### src/rtl/arith_expr_seq_pkg.sv
// Shared FSM encoding and width helpers for the arith_expr_seq evaluator.
package arith_pkg;

    typedef enum logic [2:0] {
        ST_IDLE = 3'd0,
        ST_DIV  = 3'd1,
        ST_MUL1 = 3'd2,
        ST_MUL2 = 3'd3,
        ST_DONE = 3'd4
    } state_t;

    // Result width: W-bit quotient * (W+1)-bit sum * (W+1)-bit signed difference.
    function automatic int unsigned p_w_of(input int unsigned w);
        return 3 * w + 3;
    endfunction

endpackage

### src/rtl/arith_expr_seq_if.sv
// Operand/result handshake bundle for arith_expr_seq; master drives operands, slave is the evaluator.
interface arith_expr_seq_if #(
    parameter int unsigned W = 8
);
    localparam int unsigned P_W = arith_pkg::p_w_of(W);

    logic                  in_valid;
    logic                  in_ready;
    logic [W-1:0]          A;
    logic [W-1:0]          B;
    logic [W-1:0]          C;
    logic [W-1:0]          D;
    logic [W-1:0]          E;
    logic [W-1:0]          F;
    logic                  out_valid;
    logic                  out_ready;
    logic signed [P_W-1:0] P;
    logic                  div_zero;

    modport master (
        output in_valid, A, B, C, D, E, F, out_ready,
        input  in_ready, out_valid, P, div_zero
    );

    modport slave (
        input  in_valid, A, B, C, D, E, F, out_ready,
        output in_ready, out_valid, P, div_zero
    );

endinterface

### src/rtl/arith_expr_seq_divider.sv
// Restoring divider: one quotient bit per cycle, MSB first, W cycles per operation.
// A zero divisor never fails the trial subtract, so the quotient comes out all ones.
module seq_divider #(
    parameter int unsigned W = 8
) (
    input  logic         sys_clk,
    input  logic         sys_rst,
    input  logic         start,
    input  logic [W-1:0] dividend,
    input  logic [W-1:0] divisor,
    output logic         busy,
    output logic         done,
    output logic [W-1:0] quotient,
    output logic         div_zero
);
    localparam int unsigned CW = $clog2(W + 1);

    logic [CW-1:0] cnt;
    logic [W-1:0]  rem;
    logic [W-1:0]  quot_sr;
    logic [W-1:0]  dsor;
    logic [W:0]    shifted;
    logic          fits;

    assign shifted  = {rem, quot_sr[W-1]};
    assign fits     = (shifted >= {1'b0, dsor});
    assign busy     = (cnt != '0);
    // High during the cycle whose closing edge produces the last quotient bit.
    assign done     = (cnt == CW'(1));
    assign quotient = quot_sr;

    always_ff @(posedge sys_clk or posedge sys_rst) begin
        if (sys_rst) begin
            cnt      <= '0;
            rem      <= '0;
            quot_sr  <= '0;
            dsor     <= '0;
            div_zero <= 1'b0;
        end else if (start) begin
            cnt      <= CW'(W);
            rem      <= '0;
            quot_sr  <= dividend;
            dsor     <= divisor;
            div_zero <= (divisor == '0);
        end else if (busy) begin
            cnt <= cnt - CW'(1);
            if (fits) begin
                rem     <= W'(shifted - {1'b0, dsor});
                quot_sr <= {quot_sr[W-2:0], 1'b1};
            end else begin
                rem     <= shifted[W-1:0];
                quot_sr <= {quot_sr[W-2:0], 1'b0};
            end
        end
    end

endmodule

### src/rtl/arith_expr_seq.sv
// Sequential evaluator of P = (A / B) * (C + D) * (E - F): valid/ready operand port,
// W-cycle restoring divide, two registered multiply stages, result held until taken.
module arith_expr_seq
    import arith_pkg::*;
#(
    parameter int unsigned W = 8
) (
    input logic             sys_clk,
    input logic             sys_rst,
    arith_expr_seq_if.slave bus
);
    localparam int unsigned P_W  = p_w_of(W);
    localparam int unsigned S1_W = 2 * W + 1;

    state_t state;
    state_t state_next;

    logic in_ready;
    logic out_valid;
    logic accept;
    logic s1_load;
    logic p_load;

    logic [W-1:0] c_q;
    logic [W-1:0] d_q;
    logic [W-1:0] e_q;
    logic [W-1:0] f_q;

    logic [W:0]            add;
    logic signed [W:0]     sub;
    logic [S1_W-1:0]       s1;
    logic signed [P_W-1:0] prod;
    logic signed [P_W-1:0] p_q;
    logic                  dz_q;

    logic         div_busy;
    logic         div_done;
    logic         div_dz;
    logic [W-1:0] quot;

    // A and B are captured inside the divider on the accept edge.
    seq_divider #(
        .W (W)
    ) u_div (
        .sys_clk  (sys_clk),
        .sys_rst  (sys_rst),
        .start    (accept),
        .dividend (bus.A),
        .divisor  (bus.B),
        .busy     (div_busy),
        .done     (div_done),
        .quotient (quot),
        .div_zero (div_dz)
    );

    always_ff @(posedge sys_clk or posedge sys_rst) begin
        if (sys_rst) begin
            state <= ST_IDLE;
        end else begin
            state <= state_next;
        end
    end

    always_comb begin
        state_next = state;
        unique case (state)
            ST_IDLE: if (accept)        state_next = ST_DIV;
            ST_DIV:  if (div_done)      state_next = ST_MUL1;
            ST_MUL1:                    state_next = ST_MUL2;
            ST_MUL2:                    state_next = ST_DONE;
            ST_DONE: if (bus.out_ready) state_next = ST_IDLE;
            default:                    state_next = ST_IDLE;
        endcase
    end

    always_comb begin
        in_ready  = 1'b0;
        out_valid = 1'b0;
        s1_load   = 1'b0;
        p_load    = 1'b0;
        unique case (state)
            ST_IDLE: in_ready  = !div_busy;
            ST_MUL1: s1_load   = 1'b1;
            ST_MUL2: p_load    = 1'b1;
            ST_DONE: out_valid = 1'b1;
            default: ;
        endcase
    end

    assign accept = bus.in_valid && in_ready;

    assign add  = {1'b0, c_q} + {1'b0, d_q};
    assign sub  = $signed({1'b0, e_q}) - $signed({1'b0, f_q});
    // s1 is an unsigned magnitude; a zero MSB makes it a non-negative signed factor.
    assign prod = P_W'($signed({1'b0, s1})) * P_W'(sub);

    always_ff @(posedge sys_clk or posedge sys_rst) begin
        if (sys_rst) begin
            c_q  <= '0;
            d_q  <= '0;
            e_q  <= '0;
            f_q  <= '0;
            s1   <= '0;
            p_q  <= '0;
            dz_q <= 1'b0;
        end else begin
            if (accept) begin
                c_q <= bus.C;
                d_q <= bus.D;
                e_q <= bus.E;
                f_q <= bus.F;
            end
            if (s1_load) begin
                s1 <= S1_W'(quot) * S1_W'(add);
            end
            if (p_load) begin
                p_q  <= prod;
                dz_q <= div_dz;
            end
        end
    end

    assign bus.in_ready  = in_ready;
    assign bus.out_valid = out_valid;
    assign bus.P         = p_q;
    assign bus.div_zero  = dz_q;

endmodule

### src/flat_wrapper.sv
// flat-port wrapper written by rule: the top's interface ports become plain ports
module arith_expr_seq_flat import arith_pkg::*;
#(
    parameter int unsigned W = 8
)
  (sys_clk, sys_rst, bus_in_valid, bus_A, bus_B, bus_C, bus_D, bus_E, bus_F, bus_out_ready, bus_in_ready, bus_out_valid, bus_P, bus_div_zero);
  arith_expr_seq_if #(.W(W)) bus_i ();
  input logic sys_clk;
  input logic sys_rst;
  input wire logic [$bits(bus_i.in_valid)-1:0] bus_in_valid;
  input wire logic [$bits(bus_i.A)-1:0] bus_A;
  input wire logic [$bits(bus_i.B)-1:0] bus_B;
  input wire logic [$bits(bus_i.C)-1:0] bus_C;
  input wire logic [$bits(bus_i.D)-1:0] bus_D;
  input wire logic [$bits(bus_i.E)-1:0] bus_E;
  input wire logic [$bits(bus_i.F)-1:0] bus_F;
  input wire logic [$bits(bus_i.out_ready)-1:0] bus_out_ready;
  output wire logic [$bits(bus_i.in_ready)-1:0] bus_in_ready;
  output wire logic [$bits(bus_i.out_valid)-1:0] bus_out_valid;
  output wire logic [$bits(bus_i.P)-1:0] bus_P;
  output wire logic [$bits(bus_i.div_zero)-1:0] bus_div_zero;
  assign bus_i.in_valid = bus_in_valid;
  assign bus_i.A = bus_A;
  assign bus_i.B = bus_B;
  assign bus_i.C = bus_C;
  assign bus_i.D = bus_D;
  assign bus_i.E = bus_E;
  assign bus_i.F = bus_F;
  assign bus_i.out_ready = bus_out_ready;
  assign bus_in_ready = bus_i.in_ready;
  assign bus_out_valid = bus_i.out_valid;
  assign bus_P = bus_i.P;
  assign bus_div_zero = bus_i.div_zero;
  arith_expr_seq #(.W(W)) u_core (.sys_clk(sys_clk), .sys_rst(sys_rst), .bus(bus_i));
endmodule
### config.mk
export PLATFORM = asap7
export DESIGN_NAME = arith_expr_seq_flat
export DESIGN_NICKNAME = d
export VERILOG_FILES = /design/src/rtl/arith_expr_seq_pkg.sv /design/src/rtl/arith_expr_seq_if.sv /design/src/rtl/arith_expr_seq_divider.sv /design/src/rtl/arith_expr_seq.sv /design/src/flat_wrapper.sv
export SDC_FILE = /design/constraint.sdc
export NUM_CORES = 1
export LEC_CHECK = 0
export BUFFER_PORTS_ARGS = -buffer_cell BUFx3_ASAP7_75t_R
export CAP_MARGIN = 20
export CORE_MARGIN = 1.2
export CORE_UTILIZATION = 45
export CORNER = TC
export CTS_CLUSTER_DIAMETER = 40
export CTS_CLUSTER_SIZE = 28
export DETAILED_ROUTE_END_ITERATION = 10
export HOLD_SLACK_MARGIN = 8.0
export SYNTH_ARGS = -nofsm -noshare
export SYNTH_HDL_FRONTEND = slang
export SYNTH_SLANG_ARGS = --single-unit
### constraint.sdc
# times in ps, capacitances in fF
create_clock -name sys_clk -period 1360 [get_ports sys_clk]
set_input_delay 136 -clock sys_clk [delete_from_list [all_inputs] [get_ports sys_clk]]
set_output_delay 136 -clock sys_clk [all_outputs]
set_load 0.5 [all_outputs]
### asap7_excerpts/config.mk
# Some lines of asap7/config.mk
# A value set with ?= is a default, which the design's own settings replace.
export DONT_USE_CELLS          = *x1p*_ASAP7* *xp*_ASAP7*
export DONT_USE_CELLS          += SDF* ICG*
export IO_PLACER_H             ?= M4
export IO_PLACER_V             ?= M5
export MIN_ROUTING_LAYER       ?= M2
export MIN_CLK_ROUTING_LAYER   ?= M4
export MAX_ROUTING_LAYER       ?= M7
### asap7_excerpts/tech.lef
# Some lines of asap7/lef/asap7_tech_1x_201209.lef
LAYER M1
  TYPE ROUTING ;
  DIRECTION VERTICAL ;
  PITCH 0.036 ;
  WIDTH 0.018 ;
END M1
LAYER M2
  TYPE ROUTING ;
  DIRECTION HORIZONTAL ;
  WIDTH 0.018 ;
  PITCH 0.045 0.036 ;
END M2
LAYER M3
  TYPE ROUTING ;
  DIRECTION VERTICAL ;
  PITCH 0.036 ;
  WIDTH 0.018 ;
END M3
LAYER M4
  TYPE ROUTING ;
  DIRECTION HORIZONTAL ;
  PITCH 0.048 ;
  WIDTH 0.024 ;
END M4
LAYER M5
  TYPE ROUTING ;
  DIRECTION VERTICAL ;
  PITCH 0.048 ;
  WIDTH 0.024 ;
END M5
LAYER M6
  TYPE ROUTING ;
  DIRECTION HORIZONTAL ;
  PITCH 0.064 ;
  WIDTH 0.032 ;
END M6
LAYER M7
  TYPE ROUTING ;
  DIRECTION VERTICAL ;
  PITCH 0.064 ;
  WIDTH 0.032 ;
  TYPE ROUTING ;
  DIRECTION VERTICAL ;
END M7
# Some lines of asap7/lef/asap7sc7p5t_28_R_1x_220121a.lef
SITE asap7sc7p5t
  CLASS CORE ;
  SIZE 0.054 BY 0.270 ;
END asap7sc7p5t
### asap7_excerpts/setRC.tcl
# Some lines of asap7/setRC.tcl
# Resistance in kohm and capacitance in fF, per um of wire. Final timing uses extracted values instead.
set_layer_rc -layer M2 -resistance 4.62311E-02 -capacitance 1.84542E-01
set_layer_rc -layer M3 -resistance 3.63251E-02 -capacitance 1.53955E-01
set_layer_rc -layer M4 -resistance 2.03083E-02 -capacitance 1.89434E-01
set_layer_rc -layer M5 -resistance 1.93005E-02 -capacitance 1.71593E-01
set_layer_rc -layer M6 -resistance 1.18619E-02 -capacitance 1.76146E-01
set_layer_rc -layer M7 -resistance 1.25311E-02 -capacitance 1.47030E-01
set_wire_rc -signal -resistance 3.23151E-02 -capacitance 1.73323E-01
set_wire_rc -clock -resistance 5.13971E-02 -capacitance 1.44549E-01
### asap7_excerpts/cells.lib
/* Excerpt of the cell library that the flow read, with its values unchanged. Cells: for some kinds
   of gate, the type with the most instances after synthesis. Some cells of the worst setup path
   after layout are included. Delay tables are given for some arcs of that path. Where several
   tables fit an arc's edges, the slowest sets its delay; tables that set no delay on this path are
   left out. Units and nominal conditions, the same in each file, are given once. Everything else is
   left out. */
/* asap7/lib/NLDM/asap7sc7p5t_INVBUF_RVT_TT_nldm_220122.lib.gz */
library (asap7sc7p5t_INVBUF_RVT_TT_nldm_211120) {
  delay_model : table_lookup;
  capacitive_load_unit (1,ff);
  leakage_power_unit : "1pW";
  time_unit : "1ps";
  voltage_unit : "1V";
  input_threshold_pct_fall : 50;
  input_threshold_pct_rise : 50;
  nom_temperature : 25;
  nom_voltage : 0.7;
  output_threshold_pct_fall : 50;
  output_threshold_pct_rise : 50;
  slew_lower_threshold_pct_fall : 10;
  slew_lower_threshold_pct_rise : 10;
  slew_upper_threshold_pct_fall : 90;
  slew_upper_threshold_pct_rise : 90;
  operating_conditions (PVT_0P7V_25C) {
    process : 1;
    temperature : 25;
    voltage : 0.7;
  }
  cell (INVx1_ASAP7_75t_R) {
    area : 0.04374;
    leakage_power () {
      value : 51.1588;
    }
    pin (Y) {
      direction : output;
      function : "!A";
      max_capacitance : 46.08;
    }
    pin (A) {
      direction : input;
      capacitance : 0.619928;
    }
  }
}
/* asap7/lib/NLDM/asap7sc7p5t_SEQ_RVT_TT_nldm_220123.lib */
library (asap7sc7p5t_SEQ_RVT_TT_nldm_220123) {
  cell (DFFASRHQNx1_ASAP7_75t_R) {
    area : 0.37908;
    leakage_power () {
      value : 288.555;
    }
    pin (QN) {
      direction : output;
      function : "IQN";
      max_capacitance : 46.08;
    }
    pin (CLK) {
      direction : input;
      capacitance : 0.462899;
    }
    pin (D) {
      direction : input;
      capacitance : 0.561679;
    }
    pin (RESETN) {
      direction : input;
      capacitance : 0.73979;
    }
    pin (SETN) {
      direction : input;
      capacitance : 1.07945;
    }
    ff (IQN,IQNN) {
      clear : "!SETN";
      clocked_on : "CLK";
      next_state : "!D";
      preset : "!RESETN";
    }
  }
}
/* asap7/lib/NLDM/asap7sc7p5t_SIMPLE_RVT_TT_nldm_211120.lib.gz */
library (asap7sc7p5t_SIMPLE_RVT_TT_nldm_211120) {
  lu_table_template (delay_template_7x7_x1) {
    variable_1 : input_net_transition;
    variable_2 : total_output_net_capacitance;
  }
  cell (FAx1_ASAP7_75t_R) {
    area : 0.20412;
    leakage_power () {
      value : 212.189;
    }
    pin (CON) {
      direction : output;
      function : "(!A * !B) + (!A * !CI) + (!B * !CI)";
      max_capacitance : 46.08;
    }
    pin (SN) {
      direction : output;
      function : "(A * B * !CI) + (A * !B * CI) + (!A * B * CI) + (!A * !B * !CI)";
      max_capacitance : 46.08;
      timing () {
        related_pin : "CON";
        timing_sense : negative_unate;
        timing_type : combinational_fall;
        when : "(A * B * !CI)";
        cell_fall (delay_template_7x7_x1) {
          index_1 ("5, 10, 20, 40, 80, 160, 320");
          index_2 ("0.72, 1.44, 2.88, 5.76, 11.52, 23.04, 46.08");
          values ( \
            "9.12427, 12.398, 18.7909, 31.5272, 56.9556, 107.771, 209.391", \
            "10.8285, 14.1095, 20.6066, 33.3658, 58.81, 109.612, 211.192", \
            "14.0135, 17.6039, 24.0146, 36.8151, 62.3052, 113.18, 214.715", \
            "18.2866, 23.1746, 31.0126, 44.0089, 69.345, 120.212, 221.661", \
            "23.8213, 30.5483, 41.0534, 57.5739, 83.5708, 133.98, 235.823", \
            "30.8099, 39.9598, 54.6252, 76.8691, 110.184, 161.981, 263.522", \
            "39.1439, 51.6344, 71.6335, 102.424, 148.252, 215.907, 320.89" \
          );
        }
      }
    }
    pin (A) {
      direction : input;
      capacitance : 1.82696;
    }
    pin (B) {
      direction : input;
      capacitance : 1.99671;
    }
    pin (CI) {
      direction : input;
      capacitance : 1.49446;
    }
  }
  cell (NOR2x1_ASAP7_75t_R) {
    area : 0.08748;
    leakage_power () {
      value : 82.0628;
    }
    pin (Y) {
      direction : output;
      function : "(!A * !B)";
      max_capacitance : 46.08;
    }
    pin (A) {
      direction : input;
      capacitance : 1.00136;
    }
    pin (B) {
      direction : input;
      capacitance : 1.01718;
    }
  }
  cell (OR2x2_ASAP7_75t_R) {
    area : 0.08748;
    leakage_power () {
      value : 150.186;
    }
    pin (Y) {
      direction : output;
      function : "(A) + (B)";
      max_capacitance : 92.16;
      timing () {
        related_pin : "A";
        timing_sense : positive_unate;
        timing_type : combinational;
        cell_rise (delay_template_7x7_x1) {
          index_1 ("5, 10, 20, 40, 80, 160, 320");
          index_2 ("1.44, 2.88, 5.76, 11.52, 23.04, 46.08, 92.16");
          values ( \
            "18.6901, 22.0981, 28.1946, 39.828, 62.7458, 108.406, 199.599", \
            "20.4722, 23.8963, 29.9956, 41.6585, 64.5177, 110.19, 201.386", \
            "23.8738, 27.2537, 33.3505, 44.9818, 67.9109, 113.58, 204.769", \
            "29.8404, 33.2585, 39.3659, 51.0192, 73.9424, 119.623, 210.833", \
            "38.0545, 41.5903, 47.7519, 59.4375, 82.4002, 128.119, 219.318", \
            "49.3226, 53.1537, 59.5114, 71.1667, 94.0914, 140.148, 231.045", \
            "64.564, 68.8534, 75.5982, 87.3846, 110.06, 155.715, 246.854" \
          );
        }
      }
    }
    pin (A) {
      direction : input;
      capacitance : 0.506717;
    }
    pin (B) {
      direction : input;
      capacitance : 0.520764;
    }
  }
  cell (XOR2x2_ASAP7_75t_R) {
    area : 0.16038;
    pin (Y) {
      direction : output;
      function : "(A * !B) + (!A * B)";
      max_capacitance : 92.16;
      timing () {
        related_pin : "A";
        timing_sense : positive_unate;
        timing_type : combinational;
        when : "!B";
        cell_fall (delay_template_7x7_x1) {
          index_1 ("5, 10, 20, 40, 80, 160, 320");
          index_2 ("1.44, 2.88, 5.76, 11.52, 23.04, 46.08, 92.16");
          values ( \
            "26.1759, 29.8043, 35.7132, 45.9602, 65.1221, 102.716, 177.642", \
            "27.5639, 31.1877, 37.0978, 47.3571, 66.5034, 104.11, 179.029", \
            "30.7629, 34.3756, 40.287, 50.5458, 69.7226, 107.319, 182.252", \
            "37.2892, 40.904, 46.8308, 57.1119, 76.2887, 113.86, 188.787", \
            "47.2866, 51.0769, 57.1851, 67.6485, 86.8907, 124.51, 199.455", \
            "60.94, 65.0795, 71.4726, 82.0373, 101.366, 139.153, 214.097", \
            "79.6934, 84.3807, 91.3588, 102.344, 121.768, 159.486, 234.448" \
          );
        }
      }
    }
    pin (A) {
      direction : input;
      capacitance : 0.920837;
    }
    pin (B) {
      direction : input;
      capacitance : 0.972031;
    }
  }
}
[Yosys cells after proc, flatten, opt, wreduce, memory -nomap -nowiden]
Index checks and enable logic that the tools add are counted.
Storage, ports and cells
  register bits after elaboration: 109
  bits of input ports: 52
  word-level logic and storage cells: 51
Cells by class
  add/subtract/negate cells: 4
  multipliers: 2
  $lt $le $gt $ge: 1
  eq/ne operators: 8
  multiplexer cells: 16
  reduce and logical (&&, ||, !) cells: 7
Operators with widths (count)
  8-bit two-way mux: 5
  18-bit by 9-bit multiplier with 27-bit output: 1
  8-bit by 9-bit multiplier with 17-bit output: 1
  3-bit case mux with 5 select lines: 1
  8-bit by 8-bit adder with 9-bit output: 1
  9-bit by 8-bit greater-or-equal comparator with 1-bit output: 1
  3-bit two-way mux: 3
  8-bit by 8-bit subtractor with 9-bit output: 1
  8-bit zero test: 1
  4-bit two-way mux: 2
  8-bit subtractor: 1
  3-bit by 2-bit == test with 1-bit output, second input constant: 2
  1-bit two-way mux: 5
  4-bit by 1-bit == test with 1-bit output, second input constant: 1
  2-bit by 1-bit inequality test with 1-bit output, second input constant: 2
  4-bit nonzero test: 1
  4-bit by 1-bit subtractor with 4-bit output, second input constant: 1
  3-bit by 1-bit == test with 1-bit output, second input constant: 1
  3-bit == test, second input constant: 1
  3-bit zero test: 1
  3-bit AND reduction: 1
  2-bit inequality test, second input constant: 1
  2-bit nonzero test: 1
  1-bit logical AND: 1
  1-bit zero test: 1

[Logic depth before layout (Yosys ltp)]
  word-level depth: 6
  mapped depth: 34
  mapped depth without buffers: 33

[Hierarchy]
A second synthesis with hierarchy kept.
Unflattened totals
  cell total of the unflattened synthesis: 1608
  area total of the unflattened synthesis: 196.130 sq um
By module, submodules not included
  arith_expr_seq: times used 1, cells each 1422, area an instance 169.376 sq um, seq. area each 30.326 sq um
  seq_divider: times used 1, cells each 186, area an instance 26.754 sq um, seq. area each 10.993 sq um

[Worst setup path before layout]
OpenSTA, ideal clock, no wires.
  path kind: flip-flop to flip-flop
  start: reg u_core.e_q[0]
  end: reg u_core.p_q[23] (netlist: u_core.bus.P[23])
  data arrival time: 967.2 ps
  required time: 1341.0 ps
  setup slack: 373.8 ps
  stages on the path, launching flop included: 31
  path buffers: 1
  clock period less this slack: 986.2 ps
  cells stage by stage: DFFASRHQNx1 INVx1 NOR2x1 FAx1 XNOR2x1 XNOR2x2 BUFx2 NOR2x1 FAx1 INVx1 FAx1 XOR2x2 FAx1 OR3x1 INVx1 NOR2x1 FAx1 INVx1 FAx1 INVx1 FAx1 OR2x2 AO21x1 AO32x1 AO32x1 AND3x1 OR2x2 AO221x1 AO21x1 AND3x1 OA31x2
On the way
  word-level cells in the longest chain between the ends: 2
Ends and longest elaborated chain
  start, declared: line arith_expr_seq.sv:26  | logic [W-1:0] e_q;
  start signal, assigned: line arith_expr_seq.sv:110  | e_q <= bus.E;
  8-bit by 8-bit subtractor with 9-bit output: line arith_expr_seq.sv:93  | assign sub = $signed({1'b0, e_q}) - $signed({1'b0, f_q});
  18-bit by 9-bit multiplier with 27-bit output: line arith_expr_seq.sv:95  | assign prod = P_W'($signed({1'b0, s1})) * P_W'(sub);
  end signal, assigned: line arith_expr_seq.sv:117  | p_q <= prod;
  end, declared: line arith_expr_seq.sv:33  | logic signed [P_W-1:0] p_q;
Every way passes these cells.
A chain may end at the register's enable or synchronous reset.

[Worst setup path in the final report]
Same ends and word-level chain as after synthesis.

[Use of the excerpt's cells after synthesis]
Cells by type
  INVx1: count 323, area 14.128 sq um
  NOR2x1: count 188, area 16.446 sq um
  FAx1: count 160, area 32.659 sq um
  DFFASRHQNx1: count 109, area 41.320 sq um
  OR2x2: count 89, area 7.786 sq um
  XOR2x2: count 44, area 7.057 sq um
  other types (34): count 588, area 62.927 sq um
  total: count 1501, area 182.323 sq um

[Cell delays on the worst setup path of the routed design]
Extracted parasitics: loads include the wires, and delays are computed at the effective capacitance, not at the whole load.
Launch
  path kind: flip-flop to flip-flop
  launch clock arrival: 73.4 ps
Arcs
  DFFASRHQNx1: pins CLK->QN, transitions rise->fall, input wire delay 0.0 ps, input slew 35.3 ps, fanout 2, output load 1.58 fF, arc delay 68.4 ps
  INVx1: pins A->Y, transitions fall->rise, input wire delay 0.1 ps, input slew 28.8 ps, fanout 3, output load 2.62 fF, arc delay 23.0 ps
  NOR2x1: pins B->Y, transitions rise->fall, input wire delay 0.2 ps, input slew 29.7 ps, fanout 1, output load 1.53 fF, arc delay 17.5 ps
  FAx1: pins CI->SN, transitions fall->fall, input wire delay 0.1 ps, input slew 24.8 ps, fanout 9, output load 6.77 fF, arc delay 149.6 ps
  INVx1: pins A->Y, transitions fall->rise, input wire delay 1.0 ps, input slew 143.2 ps, fanout 10, output load 11.14 fF, arc delay 96.9 ps
  NOR2x1: pins B->Y, transitions rise->fall, input wire delay 2.2 ps, input slew 129.0 ps, fanout 1, output load 1.88 fF, arc delay 34.8 ps
  FAx1: pins A->CON, transitions fall->rise, input wire delay 0.1 ps, input slew 39.6 ps, fanout 1, output load 0.66 fF, arc delay 28.5 ps
  FAx1: pins CON->SN, transitions rise->fall, input wire delay 0.0 ps, input slew 38.7 ps, fanout 1, output load 0.67 fF, arc delay 17.7 ps
  INVx1: pins A->Y, transitions fall->rise, input wire delay 0.0 ps, input slew 29.0 ps, fanout 1, output load 1.59 fF, arc delay 18.4 ps
  FAx1: pins CI->SN, transitions rise->fall, input wire delay 0.2 ps, input slew 21.6 ps, fanout 2, output load 2.06 fF, arc delay 66.7 ps
  XOR2x2: pins A->Y, transitions fall->fall, input wire delay 0.2 ps, input slew 65.1 ps, fanout 1, output load 2.04 fF, arc delay 45.1 ps
  FAx1: pins B->CON, transitions fall->rise, input wire delay 0.1 ps, input slew 15.3 ps, fanout 4, output load 3.32 fF, arc delay 44.4 ps
  [7 not listed]
  INVx1: pins A->Y, transitions rise->fall, input wire delay 0.1 ps, input slew 44.5 ps, fanout 1, output load 1.54 fF, arc delay 18.9 ps
  FAx1: pins CI->CON, transitions fall->rise, input wire delay 0.1 ps, input slew 21.1 ps, fanout 4, output load 3.16 fF, arc delay 42.9 ps
  OR2x2: pins A->Y, transitions rise->rise, input wire delay 0.2 ps, input slew 74.6 ps, fanout 2, output load 1.34 fF, arc delay 36.7 ps
  AO21x1: pins A1->Y, transitions rise->rise, input wire delay 0.1 ps, input slew 13.9 ps, fanout 2, output load 1.37 fF, arc delay 21.7 ps
  AO32x1: pins A3->Y, transitions rise->rise, input wire delay 0.2 ps, input slew 16.6 ps, fanout 2, output load 1.64 fF, arc delay 29.8 ps
  AO32x1: pins A2->Y, transitions rise->rise, input wire delay 0.3 ps, input slew 21.7 ps, fanout 1, output load 0.67 fF, arc delay 26.3 ps
  AND3x1: pins A->Y, transitions rise->rise, input wire delay 0.1 ps, input slew 13.2 ps, fanout 2, output load 1.38 fF, arc delay 27.5 ps
  OR2x2: pins A->Y, transitions rise->rise, input wire delay 0.2 ps, input slew 18.4 ps, fanout 2, output load 1.77 fF, arc delay 24.1 ps
  AO221x1: pins B2->Y, transitions rise->rise, input wire delay 0.1 ps, input slew 12.6 ps, fanout 2, output load 1.65 fF, arc delay 29.3 ps
  AO21x1: pins A1->Y, transitions rise->rise, input wire delay 0.1 ps, input slew 22.7 ps, fanout 2, output load 1.61 fF, arc delay 24.4 ps
  AND3x1: pins C->Y, transitions rise->rise, input wire delay 0.0 ps, input slew 18.7 ps, fanout 1, output load 1.15 fF, arc delay 28.0 ps
  OA31x2: pins A3->Y, transitions rise->rise, input wire delay 0.1 ps, input slew 17.4 ps, fanout 1, output load 0.59 fF, arc delay 26.3 ps
End of the path
  data arrival time: 1201.9 ps
  required time: 1416.5 ps
  setup slack: 214.5 ps

==> flow_summary_export.csv <==
group,metric,value,unit
finish,syn_to_final_growth,7.98,%
synthesis,synth_ff_type,"DFFASRHQNx1",
synthesis,synth.area.top_cells,"DFFASRHQNx1 (23%), FAx1 (18%), NOR2x1 (9.0%)",
synthesis,synth_top_area_share,22.7,%
synthesis,synth_top_cell_by_area,"DFFASRHQNx1",
clocking,cts_htree_levels,3,
timing,hold_ws,54.8,ps
synthesis,async_reset_ff_share,100,%
timing,slew_headroom,33.9,%
critical_path,cp_slowest_cell,"FAx1",
synthesis,avgSynthCellArea,0.121,µm²
synthesis,synth_comb_area_leader,"simple AND/OR/NAND/NOR gates",
synthesis,yosysSeqAreaShare,22.7,%
synthesis,synth_fa_ha_area_share,20.6,%
clocking,clock_latency,75,ps
finish,register_area,41.3,µm²
global_route,grt_start_max_net_pins,64,
synthesis,synth_simple_gate_area_share,23.5,%
placement,dp_cells,1778,
timing,tns,0,ps
clocking,clockBufferDepth,2,
route,vias,11600,
critical_path,critical_path_class,"flip-flop to flip-flop",
timing,drv_slew,0,
critical_path,worst_setup_path_start_kind,"flip-flop",
finish,antenna_cells,0,
route,drtPass1Iterations,4,
route,postRouteAntennaNets,0,
run_status,status,"completed",
timing,fmax,873,MHz
finish,multi_input_area,122,µm²
route,vias_per_cell,6.45,
global_route,grtUsageTotal,8.27,%
placement,hpwlAfterDp,2710,µm
timing,worstMarginPinSlew,211,ps
route,wirelength,3310,µm
clocking,ctsResizeCount,0,
route,wl_m2,1270,µm
synthesis,syn_area,182,µm²
floorplan,io_pins,82,
synthesis,synth_cells,1501,
route,highest_layer,"M5",
timing,fin_worst_skew,6.24,ps
route,wl_m4,207,µm
critical_path,end_kind,"flip-flop",
timing,rsz0062_at_grt,"no",
timing,period_needed,1145,ps
placement,routabilityCongestion,0.586,
timing,hold_viol,0,
clocking,cts_root_buf,"BUFx4",
critical_path,crit_path_frequent_cell,"FAx1",
floorplan,die_area,508,µm²
finish,layout.filler_cells,2200,
critical_path,critical_path.max_stage_delay,150,ps
global_route,grt.overflow.total,0,
finish,drive_gt1_share,31.7,%
worst_hold_path,hold_class,"flip-flop to flip-flop",
floorplan,core_area,395,µm²
synthesis,ys_warn_count,1,
finish,final_common_cell,"INVx1",
critical_path,required,1416,ps
route,wl_m3,1760,µm
clocking,cts_tree,"done",
synthesis,synth_compound_gate_area_share,11.3,%
floorplan,die_w,22.5,µm
timing,finalSetupViolCount,0,
timing,fin_crit_sh,84.2,%
global_route,grt_pass1_wl,5520,µm
global_route,grt_pass1_vias,11400,
clocking,hold_buffers,0,
clocking,clock-sinks,109,
finish,finalNonFillerCells,1794,
clocking,postCtsSetupBuffers,0,
route,wl_per_cell,1.85,µm
finish,final_util,49.9,%
route,drc,0,
route,drtIter0Drc,304,
run,maxCapViolCount,0,
finish,layout_common_cells,"INVx1 (322), NOR2x1 (188), FAx1 (160), DFFASRHQNx1 (109), TIEHIx1 (109)",
synthesis,synth-seq-cells,109,
clocking,cts_buffers,9,
critical_path,worstPathMaxFanout,10,
critical_path,worstPathArrival,1202,ps
floorplan,die_y,22.5,µm
placement,io_buffers,81,
clocking,clk_pin_slew,36,ps
synthesis,synth_xor_area_share,11.5,%
floorplan,rows,73,
synthesis,ys_types,40,
floorplan,initial_core_util,46.2,%
finish,finalNetCount,1855,
-- cell families (layout without fill, tap and decap cells) --
family | Yosys count | in the layout
AND/OR/NAND/NOR | 482 | 482
buffers and inverters | 393 | 432
adder cells (fa/ha/maj) | 197 | 197
AO/OA/AOI/OAI | 189 | 189
XOR/XNOR | 130 | 130
flip-flops | 109 | 109
other | 1 | 109
-- stage by stage --
| step | worst slack, ps | area, µm² |
|---|---|---|
| after floorplan | 374 | 187 |
| after global placement | 227 | 194 |
| after detailed placement | 214 | 194 |
| after CTS | 209 | 197 |
| after global routing | 148 | 197 |
| final | 215 | 197 |
-- metal layers --
| layer | vias up | global-route usage, % |
|---|---|---|
| M2 | 6749 | 18.7 |
| M7 | - | 0 |
| M4 | 60 | 1.68 |
| M5 | 0 | 1.74 |
| M6 | 0 | 0 |
| M1 | 4327 | - |
| M3 | 438 | 17.8 |
-- synthesized netlist by cell type (44+ instances only) --
library cell,instances
BUFx2,64
AND2x2,81
OA21x2,64
XOR2x2,44
AO21x1,59
INVx1,323
FAx1,160
DFFASRHQNx1,109
NAND2x1,58
NOR2x1,188
OR2x2,89
XNOR2x2,80
-- area by class of cell --
| class | instances | share of cell area (%) |
|---|---|---|
| inverter | 327 | 7.32 |
| tap | 146 | 2.16 |
| tie | 109 | 2.42 |
| clock buffer | 10 | 0.570 |
| sequential | 109 | 21.0 |
| clock inverter | 6 | 0.748 |
| timing repair buffer | 89 | 3.95 |
| multi-input combinational | 998 | 61.8 |
-- registers in the layout (all words and copies together) (netlist names) --
name / count
u_core.d_q: 8
u_core.u_div.dsor: 8
u_core.e_q: 8
u_core.c_q: 8
u_core.state: 3
u_core.s1: 17
u_core.bus.P: 27
u_core.u_div.quotient: 8
u_core.u_div.div_zero: 1
u_core.u_div.cnt: 4
u_core.u_div.rem: 8
u_core.f_q: 8
u_core.bus.div_zero: 1
-- critical path: cells and delay by family, from the launching register on --
family	cells	cell delay (ps)
buf+inv	6	192
simple gates	8	226
xor+xnor	1	45
compound gates	6	158
fa+ha+maj	7	433
flops	1	68
-- final timing paths --
check	start	end	slack [ps]	depth (start not counted)
max in group asynchronous	sys_rst	u_core.bus.P[17]	1106	3
min	u_core.bus.P[0]	u_core.bus.P[0]	55	1
min reg2reg	u_core.bus.P[0]	u_core.bus.P[0]	55	1
max reg2reg	u_core.e_q[0]	u_core.bus.P[23]	215	28
min in group asynchronous	sys_rst	u_core.d_q[2]	85	2
max	u_core.e_q[0]	u_core.bus.P[23]	215	28
Power is not shown: default switching activity piles up to over one toggle a cycle in this logic, so the estimate is an artifact.
